### src/rtl/sdram_capture_writer.sv
// ---------------------------------------------------------------------------
// sdram_capture_writer
//
// Captures ADC samples after an arm/trigger sequence, buffers them in a small
// FIFO and writes them to sequential SDRAM word addresses through the
// controller's Req/Ack host port. Controller busy periods are absorbed by the
// FIFO. Completion, dropped samples and protocol violations are reported.
//
// Ports:
//   Clk, Reset      clock (rising edge), asynchronous active-high reset
//   SampleIn/Valid  ADC sample stream
//   Arm             one-cycle pulse starting a job (latches BaseAddr, NumSamples)
//   Trigger         level; opens sample acceptance while armed
//   MemReq/WnR/Addr/Data  write request to the SDRAM controller
//   MemAck, MemBusy controller acknowledge pulse and busy indication
//   CaptureBusy     job in progress (ARMED, CAPTURE or DRAIN)
//   Done            job complete (level)
//   Overflow        sticky: a sample was dropped on a full FIFO
//   ProtoErr        sticky: MemAck seen without an outstanding request
//   SamplesWritten  acknowledged writes in this job
//   FifoLevel       stored FIFO entries (the entry held in MemData excluded)
// ---------------------------------------------------------------------------
module sdram_capture_writer #(
    parameter int FIFO_AW = 4,
    parameter int DATA_W  = 16,
    parameter int ADDR_W  = 22
) (
    input  logic              Clk,
    input  logic              Reset,
    input  logic [DATA_W-1:0] SampleIn,
    input  logic              SampleValid,
    input  logic              Arm,
    input  logic              Trigger,
    input  logic [ADDR_W-1:0] BaseAddr,
    input  logic [ADDR_W-1:0] NumSamples,
    output logic              MemReq,
    output logic              MemWnR,
    output logic [ADDR_W-1:0] MemAddr,
    output logic [DATA_W-1:0] MemData,
    input  logic              MemAck,
    input  logic              MemBusy,
    output logic              CaptureBusy,
    output logic              Done,
    output logic              Overflow,
    output logic              ProtoErr,
    output logic [ADDR_W-1:0] SamplesWritten,
    output logic [FIFO_AW:0]  FifoLevel
);

    localparam int unsigned      DEPTH    = 1 << FIFO_AW;
    localparam logic [FIFO_AW:0] LVL_FULL = {1'b1, {FIFO_AW{1'b0}}};
    localparam logic [FIFO_AW:0] LVL_ONE  = {{FIFO_AW{1'b0}}, 1'b1};
    localparam logic [FIFO_AW-1:0] PTR_ONE = {{(FIFO_AW-1){1'b0}}, 1'b1};
    localparam logic [ADDR_W-1:0]  ADDR_ONE = {{(ADDR_W-1){1'b0}}, 1'b1};

    typedef enum logic [2:0] {
        S_IDLE,
        S_ARMED,
        S_CAPTURE,
        S_DRAIN,
        S_DONE
    } state_t;

    state_t              state_q, state_d;
    logic [ADDR_W-1:0]   base_q, base_d;
    logic [ADDR_W-1:0]   num_q, num_d;
    logic [ADDR_W-1:0]   accepted_q, accepted_d;
    logic [ADDR_W-1:0]   written_q, written_d;
    logic                ovf_q, ovf_d;
    logic                proto_q, proto_d;
    logic [1:0]          guard_q, guard_d;
    logic                cool_q, cool_d;
    logic                req_q, req_d;
    logic [ADDR_W-1:0]   addr_q, addr_d;
    logic [DATA_W-1:0]   data_q, data_d;
    logic [FIFO_AW-1:0]  wr_ptr_q, wr_ptr_d;
    logic [FIFO_AW-1:0]  rd_ptr_q, rd_ptr_d;
    logic [FIFO_AW:0]    level_q, level_d;
    logic [DATA_W-1:0]   mem_q [DEPTH];

    logic pop;
    logic push;
    logic ack;
    logic accept_win;
    logic last_push;

    always_comb begin
        state_d    = state_q;
        base_d     = base_q;
        num_d      = num_q;
        accepted_d = accepted_q;
        written_d  = written_q;
        ovf_d      = ovf_q;
        proto_d    = proto_q;
        guard_d    = guard_q;
        cool_d     = 1'b0;
        req_d      = req_q;
        addr_d     = addr_q;
        data_d     = data_q;
        wr_ptr_d   = wr_ptr_q;
        rd_ptr_d   = rd_ptr_q;
        level_d    = level_q;

        // Acks arriving in the first two cycles after reset belong to a
        // request that reset already abandoned; they must not flag an error.
        if (guard_q != 2'd2) begin
            guard_d = guard_q + 2'd1;
        end

        // cool_q enforces a second idle cycle after each ack so the request
        // rate never exceeds one write per three cycles.
        pop = (level_q != '0) && !req_q && !MemAck && !MemBusy && !cool_q;
        ack = MemAck && req_q;

        // Acceptance opens in the trigger cycle itself while ARMED.
        accept_win = ((state_q == S_ARMED && Trigger) || state_q == S_CAPTURE)
                     && (accepted_q != num_q);
        push       = accept_win && SampleValid && ((level_q != LVL_FULL) || pop);
        last_push  = push && ((accepted_q + ADDR_ONE) == num_q);

        if (accept_win && SampleValid && !push) begin
            ovf_d = 1'b1;
        end
        if (push) begin
            wr_ptr_d   = wr_ptr_q + PTR_ONE;
            accepted_d = accepted_q + ADDR_ONE;
        end

        if (pop) begin
            rd_ptr_d = rd_ptr_q + PTR_ONE;
            req_d    = 1'b1;
            addr_d   = base_q + written_q;
            data_d   = mem_q[rd_ptr_q];
        end
        if (ack) begin
            req_d     = 1'b0;
            written_d = written_q + ADDR_ONE;
            cool_d    = 1'b1;
        end
        if (MemAck && !req_q && guard_q == 2'd2) begin
            proto_d = 1'b1;
        end

        case ({push, pop})
            2'b10:   level_d = level_q + LVL_ONE;
            2'b01:   level_d = level_q - LVL_ONE;
            default: level_d = level_q;
        endcase

        case (state_q)
            S_IDLE, S_DONE: begin
                if (Arm) begin
                    base_d     = BaseAddr;
                    num_d      = NumSamples;
                    accepted_d = '0;
                    written_d  = '0;
                    ovf_d      = 1'b0;
                    proto_d    = 1'b0;
                    state_d    = (NumSamples == '0) ? S_DONE : S_ARMED;
                end
            end
            S_ARMED: begin
                if (Trigger) begin
                    state_d = last_push ? S_DRAIN : S_CAPTURE;
                end
            end
            S_CAPTURE: begin
                if (last_push) begin
                    state_d = S_DRAIN;
                end
            end
            S_DRAIN: begin
                if (level_q == '0 && !req_q && written_q == accepted_q) begin
                    state_d = S_DONE;
                end
            end
            default: state_d = S_IDLE;
        endcase
    end

    always_ff @(posedge Clk or posedge Reset) begin
        if (Reset) begin
            state_q    <= S_IDLE;
            base_q     <= '0;
            num_q      <= '0;
            accepted_q <= '0;
            written_q  <= '0;
            ovf_q      <= 1'b0;
            proto_q    <= 1'b0;
            guard_q    <= 2'd0;
            cool_q     <= 1'b0;
            req_q      <= 1'b0;
            addr_q     <= '0;
            data_q     <= '0;
            wr_ptr_q   <= '0;
            rd_ptr_q   <= '0;
            level_q    <= '0;
        end else begin
            state_q    <= state_d;
            base_q     <= base_d;
            num_q      <= num_d;
            accepted_q <= accepted_d;
            written_q  <= written_d;
            ovf_q      <= ovf_d;
            proto_q    <= proto_d;
            guard_q    <= guard_d;
            cool_q     <= cool_d;
            req_q      <= req_d;
            addr_q     <= addr_d;
            data_q     <= data_d;
            wr_ptr_q   <= wr_ptr_d;
            rd_ptr_q   <= rd_ptr_d;
            level_q    <= level_d;
        end
    end

    // Storage needs no reset: occupancy is tracked by the pointers and level.
    always_ff @(posedge Clk) begin
        if (push) begin
            mem_q[wr_ptr_q] <= SampleIn;
        end
    end

    assign MemReq         = req_q;
    assign MemWnR         = req_q;
    assign MemAddr        = addr_q;
    assign MemData        = data_q;
    assign CaptureBusy    = (state_q == S_ARMED) || (state_q == S_CAPTURE) ||
                            (state_q == S_DRAIN);
    assign Done           = (state_q == S_DONE);
    assign Overflow       = ovf_q;
    assign ProtoErr       = proto_q;
    assign SamplesWritten = written_q;
    assign FifoLevel      = level_q;

endmodule

### config.mk
export PLATFORM = ihp-sg13g2
export DESIGN_NAME = sdram_capture_writer
export DESIGN_NICKNAME = d
export VERILOG_FILES = /design/src/rtl/sdram_capture_writer.sv
export SDC_FILE = /design/constraint.sdc
export NUM_CORES = 1
export LEC_CHECK = 0
export BUFFER_PORTS_ARGS = -buffer_cell sg13g2_buf_2
export CAP_MARGIN = 5
export CORE_ASPECT_RATIO = 0.5
export CORE_MARGIN = 18
export CORE_UTILIZATION = 40
export CTS_CLUSTER_DIAMETER = 60
export DETAILED_ROUTE_END_ITERATION = 7
export SLEW_MARGIN = 10
export SYNTH_ARGS = -nofsm -noshare
export SYNTH_HDL_FRONTEND = slang
export SYNTH_SLANG_ARGS = --single-unit
### constraint.sdc
create_clock -name Clk -period 7.2 [get_ports Clk]
set_input_delay 0.36 -clock Clk [delete_from_list [all_inputs] [get_ports Clk]]
set_output_delay 0.36 -clock Clk [all_outputs]
set_load 0.03 [all_outputs]
==> results of run 1 <==
[through the flow]
step           hold slack (ns)  total power [W]  worst slack, ns
4_1_cts                  0.201          0.00851             4.77
3_5_place_dp             0.270          0.00649             4.76
5_1_grt                  0.192          0.00879             4.49
2_1_floorplan            0.250          0.00601             4.11
3_3_place_gp             0.259          0.00647             4.80
6_report                 0.247          0.00846             4.78
[cell families after synthesis]
logic type	synth area share, %
other	0.0198
xor gates and xnor gates	5.99
and+or+nand+nor	7.45
DFF	54.1
buffers and inverters	5.62
muxes	24.1
AOI/OAI and AO/OA	2.73
[report_power, final]
| part | total, W | switching, W | internal (W) |
|---|---|---|---|
| combinational | 0.00193 | 0.000783 | 0.00115 |
| clock | 0.00201 | 0.000683 | 0.00132 |
| sequential | 0.00451 | 0.000340 | 0.00417 |
[registers in the layout (all words and copies together), names as in the netlist]
register,flops
FifoLevel,5
MemAddr,22
MemData,16
MemReq,1
Overflow,1
ProtoErr,1
SamplesWritten,22
accepted_q,22
base_q,22
cool_q,1
guard_q,2
mem_q,256
num_q,22
rd_ptr_q,4
state_q,3
wr_ptr_q,4
[synth_stat cells]
master | instances | area [µm²]
a21o_1 | 5 | 63.5
a21oi_1 | 21 | 191
a221oi_1 | 4 | 58.1
a22oi_1 | 15 | 163
and2_1 | 17 | 154
and3_1 | 5 | 63.5
and4_1 | 4 | 58.1
and4_2 | 2 | 32.7
buf_1 | 142 | 1030
buf_16 | 2 | 90.7
buf_2 | 38 | 345
buf_4 | 9 | 131
buf_8 | 12 | 283
dfrbpq_1 | 404 | 19800
inv_1 | 31 | 169
inv_2 | 1 | 7.26
mux2_1 | 319 | 5790
mux4_1 | 80 | 3050
nand2_1 | 78 | 566
nand2_2 | 1 | 10.9
nand2b_1 | 11 | 99.8
nand3_1 | 23 | 209
nand3b_1 | 2 | 25.4
nand4_1 | 19 | 207
nor2_1 | 92 | 668
nor2_2 | 3 | 32.7
nor2b_1 | 8 | 72.6
nor3_1 | 21 | 191
nor3_2 | 1 | 16.3
nor4_1 | 17 | 185
o21ai_1 | 58 | 526
or2_1 | 6 | 54.4
or3_1 | 3 | 38.1
or4_1 | 3 | 43.5
tiehi | 1 | 7.26
xnor2_1 | 109 | 1580
xor2_1 | 42 | 610
[area by class of cell]
cell class / instances / share of cell area, %
clock inverter: 6 / 0.0908
timing repair buffer: 293 / 5.66
inverter: 32 / 0.419
sequential: 404 / 47.2
clock buffer: 66 / 7.08
multi-input combinational: 969 / 35.2
tie: 256 / 4.43
[worst min path at each step]
stage                           startpoint                     end  cells after the start
detailed placement  guard_q[1]$_DFFE_PP0P_  guard_q[0]$_DFFE_PP0P_                      1
global route                   BaseAddr[2]   base_q[2]$_DFFE_PP0P_                      3
floorplan           guard_q[1]$_DFFE_PP0P_  guard_q[0]$_DFFE_PP0P_                      1
global placement    guard_q[1]$_DFFE_PP0P_  guard_q[0]$_DFFE_PP0P_                      1
finish                         BaseAddr[2]   base_q[2]$_DFFE_PP0P_                      3
CTS                           BaseAddr[15]  base_q[15]$_DFFE_PP0P_                      2
[worst max-delay path: stages, from the launching register on]
cell and delay [ns]:
dfrbpq_1 0.28, xnor2_1 0.18, nand4_1 0.15, nor4_1 0.14, nand3_1 0.19, nand3_1 0.14
inv_1 0.13, nand2_1 0.08, nor2_1 0.09, nand2_1 0.14, buf_1 0.29, buf_1 0.27
mux2_1 0.20
[layer usage]
layer	vias up	track usage [%]
Metal4	9	0
Metal5	-	0
Metal3	100	12.3
Metal1	6542	-
Metal2	5627	18.1
==> reports/results.ini, run 1 <==
[floorplanning]
core_area_um2=90400
die-width_um=464
start_util_pct=40.5
die_y_um=250
well_tap_count=0
dieArea_um2=116000
num_io_pins=138
rows=56

[sta]
final-setup-viol-count=0
rsz0062_at_grt=no
period_share_pct=33.6
hold_violations=0
fin_setup_tns_ns=0
maxSlewViolCount=0
tightestPinTransition_ns=0.440
fmax_mhz=414
skew_ns=0.00978
relSlewSlack_pct=82.4
drv_fanout=0
period_needed_ns=2.42

[worst_setup_path]
timing.rr.start=accepted_q[10]$_DFF_PP0_
r2r_slack_ns=4.78
critPathLaunchType=flip-flop
r2r-end=mem_q[1][9]$_DFFE_PP_
cp-end-kind=flip-flop
path_class=reg2reg
endpoint=mem_q[1][9]$_DFFE_PP_
cp.arrival_ns=2.58
r2r_cells=12
cp.required_ns=7.36
startpoint=accepted_q[10]$_DFF_PP0_
crit_path_max_fanout=7

[route]
top_layer=Metal5
drt-vias-per-instance=6.06
wirelength_mm=66.5
wl_metal3_mm=29.9
firstDrtPassIters=5
drt-initial-drc-count=447
wl_metal2_mm=35.6
wl_per_cell_um=32.8
via_count=12300
remaining_drc_errors=0
wl_metal4_um=844
ant_nets=0

[min_path]
hp-class=in2reg

[power_and_ir_drop]
ir_drop_v=0.00339
leakage_nw=3310
powerDensity_nw_per_um2=201

[placed_design]
place_congestion=0.448
io_buffers=137
dp.cells=1954
place_hpwl_mm=50.6
place_area_um2=39000

[cells_and_area]
drive_gt1_share_pct=10.5
layout_common_cells=dfrbpq_1 (404), mux2_1 (319), tiehi (256)
ff_latch_area_um2=19800
n_fill_cell=5056
diodes=0
area_growth_pct=14.6
fin_nets=2084
layout_commonest_cell=dfrbpq_1
final_cell_count_no_fill=2026
multi_input_area_um2=14800
design_area_um2=42000
post-route-util_pct=46.4

[global_routing]
grt_max_degree=9
grt_pass1_wl_mm=101
groute.usage.overall_pct=7.44
grt_pass1_vias=13600
overflow=0
antenna_found_initial=0

[clock_network]
cts_buffers=61
cts_tree=done
clockBufferDepth=3
postCtsSetupBuffers=0
clk_pin_slew_ns=0.02
cts_num_sinks=404
cts_hold_buf=0
cts.repair.resized=0
htreeDepth=3
clockRootBuffer=buf_16
clkLatencyLatePin_ns=0.29

[logic_synthesis]
yosysSeqAreaShare_pct=54.1
syn-cell-area_um2=36600
yosys_warnings=1
ys_ff_latch=404
syn_avg_cell_area_um2=22.8
synthDistinctLibCells=37
syn-instance-count=1609

[job]
cap_violations=0

[outcome]
status=complete, no violations

No activity file was read; power rests on OpenSTA's default activity.
==> run 2: changes to the inputs <==
- clock period: 7.2 -> 2 ns (I/O delays scaled with it)
==> reports/results.ini, run 2 (same netlist as run 1, synthesis figures left out) <==
[outcome]
status=complete, no violations

[clock_network]
clk_pin_slew_ns=0.03
cts_buffers=60
clockBufferDepth=3
cts_tree=done
htreeDepth=3
clkLatencyLatePin_ns=0.29
cts_num_sinks=404
clockRootBuffer=buf_16

[placed_design]
io_buffers=137
dp.cells=2033
pre_cts_ws_ns=-0.0980
place_congestion=0.455
place_area_um2=39800
place_hpwl_mm=51.8

[sta]
skew_ns=0.00621
fmax_mhz=504
setup_ws_ns=0.0171
hold_violations=0
rsz0062_at_grt=yes
period_share_pct=99.1
relSlewSlack_pct=83.3
maxSlewViolCount=0
drv_fanout=0
tightestPinTransition_ns=0.418
final-setup-viol-count=0
period_needed_ns=1.98
whs_ns=0.0598

[route]
drt-initial-drc-count=517
drt-vias-per-instance=5.87
firstDrtPassIters=4
wirelength_mm=68.5
ant_nets=0
wl_per_cell_um=31.3
remaining_drc_errors=0
via_count=12800

[floorplanning]
rows=56
well_tap_count=0
dieArea_um2=116000
num_io_pins=138
die_y_um=250
core_area_um2=90400
start_util_pct=40.5
die-width_um=464

[global_routing]
grt_pass1_vias=13900
grt_max_degree=9
grt_pass1_wl_mm=103
overflow=0
groute.usage.overall_pct=7.59
antenna_found_initial=0

[worst_setup_path]
critPathBufInv=1
crit_path_max_fanout=5
critPathLaunchType=flip-flop
slowest_stage=and4_2
cp-end-kind=flip-flop
crit_chain=and4_1 > and4_2 > and2_2 > nand3_1 > xnor2_1 > nor2_1 > nand4_1 > nor4_2 > buf_2 > o21ai_1 > a21o_1 > mux2_1
path_class=reg2reg
slowest_delay_ns=0.24
cp.required_ns=2.17
cp.arrival_ns=2.15
path_delay_family=simple AND/OR/NAND/NOR gates

[cells_and_area]
area_growth_pct=20.8
drive_gt1_share_pct=14.9
design_area_um2=44200
fin_nets=2246
largest_register=mem_q
layout_common_cells=dfrbpq_1 (397), mux2_1 (319), tiehi (256)
diodes=0
largest_reg_flops=256
final_cell_count_no_fill=2185
layout_commonest_cell=dfrbpq_1

[power_and_ir_drop]
leakage_nw=3220
p_int_w=0.0242
comb_power_share_pct=24.0
p_seq_share_pct=52.7
powerDensity_nw_per_um2=693
switching_share_pct=21.1
pwr-share-clk_pct=23.3
p_sw_w=0.00645
ir_drop_v=0.0115
power_w=0.0306

[job]
cap_violations=0

[min_path]
hp-class=in2reg

-- run 2: final cells by class --
class	count	area [µm²]
inverter	32	180
clock inverter	3	18.1
timing repair buffer	456	4550
fill	4891	46200
multi-input combinational	969	14900
sequential	404	19800
clock buffer	65	2950
tie	256	1860
-- run 2: layer usage --
layer,GRT usage (%),wire length (µm),vias to the layer above
Metal1,-,-,6873
Metal2,18.7,37700,5842
Metal3,12.3,29800,119
Metal4,0.0513,938,0
Metal5,0,0,-
-- run 2: path summary, 6_finish.rpt --
| kind | from | end | slack (ns) | depth (start not counted) |
|---|---|---|---|---|
| setup / recovery | accepted_q[3]$_DFF_PP0_ | state_q[2]$_DFFE_PP0P_ | 0.02 | 12 |
| hold / removal | SampleIn[10] | mem_q[1][10]$_DFFE_PP_ | 0.06 | 2 |
| setup reg to reg | accepted_q[3]$_DFF_PP0_ | state_q[2]$_DFFE_PP0P_ | 0.02 | 12 |
| hold reg to reg | guard_q[1]$_DFFE_PP0P_ | guard_q[0]$_DFFE_PP0P_ | 0.27 | 1 |
| max in group asynchronous | Reset | MemData[5]$_DFFE_PP0P_ | 1.18 | 4 |
| min in group asynchronous | Reset | SamplesWritten[0]$_DFF_PP0_ | 0.28 | 3 |
-- run 2: metrics by stage --
step           setup TNS (ns)  utilization [%]
5_1_grt                -0.255             48.9
4_1_cts               -0.0229             48.4
6_report                    0             48.9
2_1_floorplan          -0.380                -
3_5_place_dp            -1.00             44.0
3_3_place_gp           -0.591             44.0
-- run 2: timing repair --
action,in CTS,in global routing
pin swaps,3,34
setup endpoints to repair,48,279
setup buffers,4,21
hold buffers,59,0
endpoints found under the hold margin,82,0
resized for setup,5,77
-- run 2: power by group through the flow --
| stage | clock [W] | combinational [W] | sequential [W] |
|---|---|---|---|
| finish | 0.00715 | 0.00734 | 0.0161 |
| CTS | 0.00722 | 0.00730 | 0.0162 |
| global route | 0.00752 | 0.00788 | 0.0164 |
| detailed placement | 0 | 0.00718 | 0.0162 |
| global placement | 0 | 0.00712 | 0.0162 |
| floorplan | 0 | 0.00556 | 0.0160 |
==> run 3: changes to the inputs <==
- BUFFER_PORTS_ARGS: -buffer_cell sg13g2_buf_2 -> -buffer_cell sg13g2_buf_4
==> reports/results.ini, run 3 (same netlist as run 1, synthesis figures left out) <==
[outcome]
status=complete, no violations

[worst_setup_path]
crit_path_max_fanout=5
cp.arrival_ns=2.16
r2r-end=state_q[2]$_DFFE_PP0P_
slowest_stage=nor4_2
timing.rr.start=accepted_q[3]$_DFF_PP0_
path_class=reg2reg
crit_chain=and4_1 > and4_2 > and2_2 > nand3_1 > xnor2_1 > nor2_1 > nand4_1 > nor4_2 > o21ai_1 > a21o_1 > mux2_1
cp-end-kind=flip-flop
slowest_delay_ns=0.27
critPathLaunchType=flip-flop
r2r_slack_ns=0.007
r2r_cells=11
cp.required_ns=2.17

[global_routing]
grt_max_degree=9
overflow=0
grt_pass1_vias=14100
grt_pass1_wl_mm=104
antenna_found_initial=0
groute.usage.overall_pct=7.64

[power_and_ir_drop]
pwr-share-clk_pct=23.4
switching_share_pct=20.9
p_seq_share_pct=52.3
p_int_w=0.0245
p_sw_w=0.00647
power_w=0.0309
comb_power_share_pct=24.3
leakage_nw=3180
ir_drop_v=0.0140
powerDensity_nw_per_um2=684

[placed_design]
pre_cts_ws_ns=-0.00498
dp.cells=2043
place_hpwl_mm=50.9
place_congestion=0.443
io_buffers=137

[sta]
rsz0062_at_grt=yes
skew_ns=0.00758
relSlewSlack_pct=81.5
period_needed_ns=1.99
final-setup-viol-count=0
period_share_pct=99.6
drv_fanout=0
fmax_mhz=502
tightestPinTransition_ns=0.464
whs_ns=0.0882
setup_ws_ns=0.00719
hold_violations=0
maxSlewViolCount=0

[floorplanning]
num_io_pins=138
well_tap_count=0
die_y_um=250
start_util_pct=40.5
core_area_um2=90400
rows=56
dieArea_um2=116000
die-width_um=464

[cells_and_area]
n_fill_cell=4841
final_cell_count_no_fill=2202
drive_gt1_share_pct=14.6
largest_reg_flops=256
ff_latch_area_um2=19800
layout_commonest_cell=dfrbpq_1
fin_nets=2263
largest_register=mem_q
area_growth_pct=23.5
layout_common_cells=dfrbpq_1 (391), mux2_1 (319), tiehi (256)
diodes=0
multi_input_area_um2=14900

[clock_network]
clkLatencyLatePin_ns=0.29
cts_tree=done
htreeDepth=3
clockBufferDepth=3
clockRootBuffer=buf_16
cts_buffers=61
cts_num_sinks=404
clk_pin_slew_ns=0.03

[route]
drt-vias-per-instance=5.88
firstDrtPassIters=4
via_count=12900
wirelength_mm=68.6
remaining_drc_errors=0
wl_per_cell_um=31.1
ant_nets=0
drt-initial-drc-count=670

[min_path]
hp-class=in2async

[job]
cap_violations=0

-- run 3: worst max path at each step --
stage,end,depth (start not counted),startpoint,slack (ns)
6_report,state_q[2]$_DFFE_PP0P_,11,accepted_q[3]$_DFF_PP0_,0.007
2_1_floorplan,SamplesWritten[21]$_DFF_PP0_,15,SamplesWritten[1]$_DFF_PP0_,-0.12
4_1_cts,mem_q[2][15]$_DFFE_PP_,11,accepted_q[2]$_DFF_PP0_,-0.01
5_1_grt,state_q[2]$_DFFE_PP0P_,11,accepted_q[13]$_DFF_PP0_,-0.09
3_5_place_dp,mem_q[2][15]$_DFFE_PP_,11,accepted_q[2]$_DFF_PP0_,-0.005
3_3_place_gp,mem_q[11][14]$_DFFE_PP_,11,accepted_q[17]$_DFF_PP0_,0.03
-- run 3: final cells by class --
cell class	count	area share [%]
Clock buffer	67	6.67
Clock inverter	2	0.0281
Inverter	32	0.393
Multi-Input combinational cell	969	32.9
Timing Repair Buffer	472	12.1
Tie cell	256	4.11
Sequential cell	404	43.8
-- run 3: routing by layer --
metal / up-vias / wire [µm] / global-route usage (%)
Metal2: 5916 / 37500 / 18.7
Metal1: 6911 / - / -
Metal3: 122 / 30200 / 12.5
Metal4: 0 / 866 / 0.0806
Metal5: - / 0 / 0
-- run 3: power by group through the flow --
stage | clock [W] | sequential, W | combinational (W)
3_3_place_gp | 0 | 0.0162 | 0.00731
6_report | 0.00726 | 0.0162 | 0.00752
3_5_place_dp | 0 | 0.0163 | 0.00736
2_1_floorplan | 0 | 0.0160 | 0.00556
5_1_grt | 0.00765 | 0.0164 | 0.00810
4_1_cts | 0.00735 | 0.0162 | 0.00750
-- run 3: per-stage QoR --
step | util [%] | cell area (µm²) | TNS, ns
floorplan | - | 38500 | -0.380
global placement | 45.1 | 40800 | 0
detailed placement | 45.1 | 40800 | -0.00593
CTS | 49.5 | 44800 | -0.0768
global route | 50.0 | 45200 | -3.00
finish | 50.0 | 45200 | 0
-- run 3: repair_timing --
item	CTS	global route
setup endpoints to repair	11	281
endpoints found under the hold margin	80	0
setup buffers	0	31
gates resized for setup	0	57
pin swaps	0	43
hold buffers	61	0
-- run 3: critical path, delay by kind of cell, from the launching register on --
kind,cells,cell delay [ns]
simple gates,7,1.18
flops,1,0.18
compound gates,2,0.26
mux,1,0.13
xor+xnor,1,0.13
